`config.mk`:
```
export PLATFORM = asap7
export DESIGN_NAME = mem_stage_hs_flat
export DESIGN_NICKNAME = d
export VERILOG_FILES = /design/src/rtl/mem_stage_hs_if.sv /design/src/rtl/mem_stage_hs.sv /design/src/flat_wrapper.sv
export SDC_FILE = /design/constraint.sdc
export NUM_CORES = 1
export LEC_CHECK = 0
export BUFFER_PORTS_ARGS = -buffer_cell BUFx4_ASAP7_75t_R
export CAP_MARGIN = 15
export CORE_ASPECT_RATIO = 0.7
export CORE_MARGIN = 1
export CORE_UTILIZATION = 43
export CORNER = WC
export CTS_CLUSTER_DIAMETER = 30
export CTS_CLUSTER_SIZE = 30
export DETAILED_ROUTE_END_ITERATION = 7
export GPL_TIMING_DRIVEN = 0
export PLACE_DENSITY = 0.75
export SLEW_MARGIN = 25
export SYNTH_ARGS = -nofsm -noshare
export SYNTH_HDL_FRONTEND = slang
export SYNTH_SLANG_ARGS = --single-unit
```
`constraint.sdc`:
```
# times in ps, capacitances in fF
create_clock -name clk -period 350 [get_ports clk]
set_input_delay 35 -clock clk [delete_from_list [all_inputs] [get_ports clk]]
set_output_delay 35 -clock clk [all_outputs]
set_load 3 [all_outputs]
```
`src/rtl/mem_stage_hs_if.sv`:
```
// Data-memory request/acknowledge bus between the MEM stage and the data memory.
// The stage holds mem_addr / mem_write_data / mem_write_en stable while mem_req is high.
interface mem_stage_hs_if #(
  parameter int DATA_W = 16
);
  logic              mem_req;
  logic [DATA_W-1:0] mem_addr;
  logic [DATA_W-1:0] mem_write_data;
  logic              mem_write_en;
  logic              mem_ack;
  logic [DATA_W-1:0] mem_read_data;

  modport master (
    output mem_req,
    output mem_addr,
    output mem_write_data,
    output mem_write_en,
    input  mem_ack,
    input  mem_read_data
  );

  modport slave (
    input  mem_req,
    input  mem_addr,
    input  mem_write_data,
    input  mem_write_en,
    output mem_ack,
    output mem_read_data
  );
endinterface

```
`src/rtl/mem_stage_hs.sv`:
```
// mips_16 MEM stage with a variable-latency req/ack data-memory port, pipeline stall,
// timeout watchdog and IRST-selected random-number reads.
module mem_stage_hs #(
  parameter int DATA_W  = 16,
  parameter int TIMEOUT = 15,
  parameter int CNT_W   = 4
) (
  input  logic                  clk,
  input  logic                  rst,
  input  logic [2*DATA_W+6:0]   pipeline_reg_in,
  output logic [2*DATA_W+4:0]   pipeline_reg_out,
  output logic [2:0]            mem_op_dest,
  input  logic [DATA_W-1:0]     irst_reg_data,
  input  logic [DATA_W-1:0]     rand_data_in,
  mem_stage_hs_if.master        dmem,
  output logic                  mem_stall,
  output logic                  mem_timeout
);

  typedef enum logic {
    ST_IDLE = 1'b0,
    ST_WAIT = 1'b1
  } state_e;

  // Last legal WAIT count before the watchdog aborts the access.
  localparam logic [CNT_W-1:0] CNT_LAST = (TIMEOUT == 0) ? '0 : CNT_W'(TIMEOUT - 1);

  // Field decode of the EX/MEM pipeline register.
  logic [DATA_W-1:0] alu_result;
  logic              rd_en;
  logic              wr_en;
  logic [DATA_W-1:0] wr_data;
  logic [4:0]        wb_field;
  logic              op;
  logic              rnd;

  assign alu_result = pipeline_reg_in[2*DATA_W+6:DATA_W+7];
  assign rd_en      = pipeline_reg_in[DATA_W+6];
  assign wr_en      = pipeline_reg_in[DATA_W+5];
  assign wr_data    = pipeline_reg_in[DATA_W+4:5];
  assign wb_field   = pipeline_reg_in[4:0];

  assign op  = rd_en | wr_en;
  assign rnd = rd_en & ~wr_en & irst_reg_data[DATA_W-1];

  // Only the select bit of IRST matters to this stage.
  logic unused_irst_bits;
  assign unused_irst_bits = ^irst_reg_data[DATA_W-2:0];

  assign mem_op_dest = pipeline_reg_in[3:1];

  state_e              state_q, state_d;
  logic [2*DATA_W+4:0] out_q, out_d;
  logic [DATA_W-1:0]   addr_q, addr_d;
  logic [DATA_W-1:0]   wdata_q, wdata_d;
  logic                wen_q, wen_d;
  logic                timeout_q, timeout_d;
  logic [CNT_W-1:0]    cnt_q, cnt_d;
  logic                expired;
  logic                stall;

  assign expired = (TIMEOUT != 0) && (cnt_q == CNT_LAST);

  always_comb begin
    state_d   = state_q;
    out_d     = '0;
    addr_d    = addr_q;
    wdata_d   = wdata_q;
    wen_d     = wen_q;
    timeout_d = timeout_q;
    cnt_d     = cnt_q;
    stall     = 1'b0;

    unique case (state_q)
      ST_IDLE: begin
        if (op && !rnd) begin
          stall   = 1'b1;
          state_d = ST_WAIT;
          addr_d  = alu_result;
          wdata_d = wr_data;
          wen_d   = wr_en;
          cnt_d   = '0;
        end else begin
          out_d = {alu_result, (rnd ? rand_data_in : {DATA_W{1'b0}}), wb_field};
        end
      end

      ST_WAIT: begin
        stall = ~dmem.mem_ack & ~expired;
        // An ack on the expiry cycle still completes the access normally.
        if (dmem.mem_ack) begin
          state_d = ST_IDLE;
          out_d   = {alu_result, (wen_q ? {DATA_W{1'b0}} : dmem.mem_read_data), wb_field};
        end else if (expired) begin
          state_d   = ST_IDLE;
          timeout_d = 1'b1;
          out_d     = {alu_result, {DATA_W{1'b0}}, 1'b0, wb_field[3:0]};
        end else begin
          cnt_d = cnt_q + CNT_W'(1);
        end
      end

      default: begin
        state_d = ST_IDLE;
      end
    endcase
  end

  always_ff @(posedge clk) begin
    if (rst) begin
      state_q   <= ST_IDLE;
      out_q     <= '0;
      addr_q    <= '0;
      wdata_q   <= '0;
      wen_q     <= 1'b0;
      timeout_q <= 1'b0;
      cnt_q     <= '0;
    end else begin
      state_q   <= state_d;
      out_q     <= out_d;
      addr_q    <= addr_d;
      wdata_q   <= wdata_d;
      wen_q     <= wen_d;
      timeout_q <= timeout_d;
      cnt_q     <= cnt_d;
    end
  end

  assign pipeline_reg_out     = out_q;
  assign dmem.mem_req         = (state_q == ST_WAIT);
  assign dmem.mem_addr        = addr_q;
  assign dmem.mem_write_data  = wdata_q;
  assign dmem.mem_write_en    = wen_q;
  assign mem_stall            = stall;
  assign mem_timeout          = timeout_q;

endmodule

```
`src/flat_wrapper.sv`:
```
// flat-port wrapper written by rule: the top's interface ports become plain ports
module mem_stage_hs_flat 
#(
  parameter int DATA_W  = 16,
  parameter int TIMEOUT = 15,
  parameter int CNT_W   = 4
)
  (clk, rst, pipeline_reg_in, pipeline_reg_out, mem_op_dest, irst_reg_data, rand_data_in, mem_stall, mem_timeout, dmem_mem_req, dmem_mem_addr, dmem_mem_write_data, dmem_mem_write_en, dmem_mem_ack, dmem_mem_read_data);
  mem_stage_hs_if #(.DATA_W(DATA_W)) dmem_i ();
  input  logic clk;
  input  logic rst;
  input  logic [2*DATA_W+6:0] pipeline_reg_in;
  output logic [2*DATA_W+4:0] pipeline_reg_out;
  output logic [2:0] mem_op_dest;
  input  logic [DATA_W-1:0] irst_reg_data;
  input  logic [DATA_W-1:0] rand_data_in;
  output logic mem_stall;
  output logic mem_timeout;
  output wire logic [$bits(dmem_i.mem_req)-1:0] dmem_mem_req;
  output wire logic [$bits(dmem_i.mem_addr)-1:0] dmem_mem_addr;
  output wire logic [$bits(dmem_i.mem_write_data)-1:0] dmem_mem_write_data;
  output wire logic [$bits(dmem_i.mem_write_en)-1:0] dmem_mem_write_en;
  input wire logic [$bits(dmem_i.mem_ack)-1:0] dmem_mem_ack;
  input wire logic [$bits(dmem_i.mem_read_data)-1:0] dmem_mem_read_data;
  assign dmem_mem_req = dmem_i.mem_req;
  assign dmem_mem_addr = dmem_i.mem_addr;
  assign dmem_mem_write_data = dmem_i.mem_write_data;
  assign dmem_mem_write_en = dmem_i.mem_write_en;
  assign dmem_i.mem_ack = dmem_mem_ack;
  assign dmem_i.mem_read_data = dmem_mem_read_data;
  mem_stage_hs #(.DATA_W(DATA_W), .TIMEOUT(TIMEOUT), .CNT_W(CNT_W)) u_core (.clk(clk), .rst(rst), .pipeline_reg_in(pipeline_reg_in), .pipeline_reg_out(pipeline_reg_out), .mem_op_dest(mem_op_dest), .irst_reg_data(irst_reg_data), .rand_data_in(rand_data_in), .dmem(dmem_i), .mem_stall(mem_stall), .mem_timeout(mem_timeout));
endmodule
```
==> results.txt <==
The run finished, with violations left. The checks that failed: negative setup slack. STA classifies the critical path startpoint as a flip-flop. The net count after synthesis is 452. The overall routing resource usage came out at 8.62%. At the end of routability-driven placement, the weighted congestion stood at 0.529. The peak supply drop came out at 3.07 mV. In this run the standard cell core region covers 102 um^2.

The initial standard-cell utilization of the core is between 40% and 50%. The number of remaining DRC errors came out at 0. Counting cells, the worst reg-to-reg path comes to 8. The TritonCTS sink count is 76.

TritonCTS built the clock tree. The sequential fraction of the synthesis area came out at 48.8%. The maximum count of clock buffers along a single path came out at 2.

The post-route setup TNS is -102 ps. The ratio of routed vias to standard cells came out at 5.84. The first global-routing pass estimated 1680 um of wire.

The most common cell in the synthesized netlist is INVx1. The average wire per standard cell came out at 1.67 um. The power density normalized to cell area is about 7600 nW/um^2. The clock period minus worst slack came out at 380 ps. Summed over all layers, the routed wires come to 1050 um. The layout overhead on the synthesized area came out at 51.6%. For this run, the leading register cell type out of synthesis is DFFHQNx1. The area share of the largest cell type after synthesis is 48.8%. The dominant cell type by area after synthesis is DFFHQNx1. After synthesis, the cell types taking the most area are DFFHQNx1 (49%), OA211x2 (8.7%), BUFx2 (7.9%).

The critical path in this run is classified as reg2out. Setup repair after global routing could not meet its margin everywhere. The clock edge transition at the registers on the reported setup and hold paths is 43 ps. 166 I/O pins were placed. Cells with a size suffix above 1 make up 61.3% of the layout. The number of distinct standard cells referenced by the synthesized netlist came out at 25. The detail route stage leaves a number of antenna-violating nets equal to 0. The async set or reset register ratio after synthesis came out at 0%. Setup violations remaining at the end of the flow were counted as 6. The largest net degree at the start of global routing came out at 16.

The die width is 14.3 um. The total count of max-transition violations in the final report came out at 0. The normalized max-slew margin came out at 75.0%. STA puts the critical path data arrival time at 345 ps. The pin slew with the least headroom to its limit came out at 79.8 ps. During placement, the flow inserted port buffers numbering 149. The combined area of all synthesized cells is 45.4 um^2.

The number of warnings issued by yosys came out at 1. The net count reported at finish is 654. The DRC marker count from the first detailed-route iteration is 65. The leakage power summed over all cells is between 1 and 1.5 uW. The clock latency on the worst-skew pair came out at 92 ps.

The overall power consumption came out at roughly 520 uW. The finished layout cell area is 68.8 um^2. The maximum fanout encountered on the critical timing path is 2. The number of buffers created by CTS came out at 9. Counting every instance in the synthesized netlist gives 362. The path type of the worst min-delay path is in2reg. After filler insertion, the fill cell instance count of the layout stands at 535. The setup skew after layout is 5.37 ps. The via count of the first global-routing pass is 3717. The via count came out at 3685.

The total die area is 151 um^2. The maximum level of the CTS H-tree came out at 3. The number of max-capacitance violations reported is 0. Data on the critical path is required at its endpoint by around 320 ps. The final antenna diode count is 0. The share of the clock period used by the worst path is 109%.

The count of endpoints failing hold in the final timing report came out at 0. Once routing completed, OpenROAD measured the worst setup slack at -30.3 ps. The detailed placer's ending HPWL came out at 811 um.

Counting instances in the post-synthesis netlist gives the leading cell types as INVx1 (78), DFFHQNx1 (76), BUFx2 (49), AND2x2 (38), AO21x1 (35). Derived from the worst setup path, the maximum achievable clock frequency is between 2000 and 3000 MHz. A synthesized cell averages between 0.1 and 0.15 um^2. The row count came out at 31. The worst setup path is captured at a primary output. The worst hold path passes through 3 cells. The number of iterations in the first detailed-routing pass is 3. The remaining global-route overflow came out at 0. The buffer type at the clock tree root is BUFx4.

The vertical die dimension is 10.6 um. The number of synthesized register bits is 76. The post-placement cell area came out at approximately 62 um^2.
## report_power, final
group          leakage (uW)  total [uW]  internal (uW)  switching [uW]
Clock                0.0443         170           89.3            80.9
Combinational         0.762         130           77.0            52.6
Sequential            0.207         222            219            3.65
Total                  1.01         523            385             137
## final timing paths
check / start / slack, ps / to
setup / recovery: u_core.cnt_q[1] / -30 / mem_stall
hold / removal: pipeline_reg_in[30] / 6 / u_core.pipeline_reg_out[28]
setup reg to reg: u_core.cnt_q[1] / -28 / u_core.cnt_q[3]
hold reg to reg: u_core.mem_timeout / 78 / u_core.mem_timeout
## critical path, cell delays in order, from the launching register on
cell,delay [ps]
DFFHQNx1,90
OR2x2,46
OA31x2,41
AO21x2,45
BUFx6f,30
## area by class of cell
type                       count  area [um^2]  area share, %
clock inverter                 5        0.758           1.10
multi-input combinational    148         15.4           22.4
inverter                      79         3.47           5.04
buffer                        58         4.91           7.14
clock buffer                  11         1.79           2.61
sequential                    76         22.2           32.2
timing repair buffer         192         18.5           26.9
tap                           62         1.81           2.63
## metrics by stage
step / util (%) / std cells / hold slack [ps] / setup slack [ps]
floorplan: - / 362 / 38.3 / -9.77
global placement: 61.1 / 573 / 77.5 / -18.5
detailed placement: 61.1 / 573 / 77.9 / -22.9
CTS: 66.2 / 621 / 2.67 / -30.0
global route: 67.4 / 631 / 0.0917 / -39.8
finish: 67.4 / 631 / 5.89 / -30.3
## placed cells by master (no fill, tap or decap)
| master | Yosys | routed |
|---|---|---|
| BUFx4f | 0 | 1 |
| AND3x4 | 0 | 1 |
| AND4x2 | 0 | 1 |
| BUFx12f | 0 | 1 |
| BUFx24 | 0 | 2 |
| AOI211x1 | 1 | 1 |
| AO32x1 | 1 | 1 |
| INVx1 | 78 | 78 |
| NAND2x1 | 3 | 2 |
| AO21x1 | 35 | 34 |
| OR2x2 | 2 | 2 |
| AO22x1 | 17 | 17 |
| NOR2x1 | 3 | 3 |
| INVx2 | 1 | 1 |
| NOR2x2 | 2 | 2 |
| AND4x1 | 2 | 1 |
| OA211x2 | 34 | 34 |
| BUFx6f | 2 | 7 |
| AND5x1 | 1 | 1 |
| OR5x1 | 1 | 1 |
| DFFHQNx1 | 76 | 76 |
| AO21x2 | 0 | 1 |
| BUFx3 | 8 | 10 |
| BUFx2 | 49 | 83 |
| CKINVDCx5p33 | 0 | 1 |
| AND2x2 | 38 | 38 |
| NAND2x2 | 0 | 1 |
| OA21x2 | 1 | 1 |
| OA31x2 | 1 | 1 |
| INVx6 | 0 | 2 |
| OR3x1 | 3 | 3 |
| BUFx4 | 0 | 157 |
| OR4x1 | 1 | 1 |
| AOI21x1 | 1 | 1 |
| INVx5 | 0 | 2 |
## flip-flops by register name (all words and copies together), names as in the netlist
name	count
u_core.pipeline_reg_out	37
u_core.dmem.mem_addr	16
u_core.dmem.mem_write_data	16
u_core.cnt_q	4
u_core.dmem.mem_req	1
u_core.dmem.mem_write_en	1
u_core.mem_timeout	1
## layer usage
| metal | track usage, % | up-vias | routed length [um] |
|---|---|---|---|
| M3 | 16.8 | 232 | 484 |
| M5 | 4.61 | 0 | 91 |
| M7 | 0 | - | 0 |
| M6 | 0 | 0 | 0 |
| M2 | 17.4 | 1825 | 389 |
| M4 | 3.65 | 111 | 85 |
| M1 | - | 1517 | - |
## cells by family after synthesis
| logic type | Yosys count | synth area share [%] |
|---|---|---|
| AOI/OAI and AO/OA | 91 | 22.0 |
| and+or+nand+nor | 57 | 11.5 |
| buffers and inverters | 138 | 17.7 |
| DFF | 76 | 48.8 |
## repair_timing
action / in CTS / in global routing
endpoints found under the setup margin: 25 / 64
gates resized for setup: 20 / 8
hold buffers: 25 / 7
hold endpoints to repair: 25 / 7
pin swaps: 1 / 1
setup buffers: 8 / 3
No activity file was read; power rests on OpenSTA's default activity.
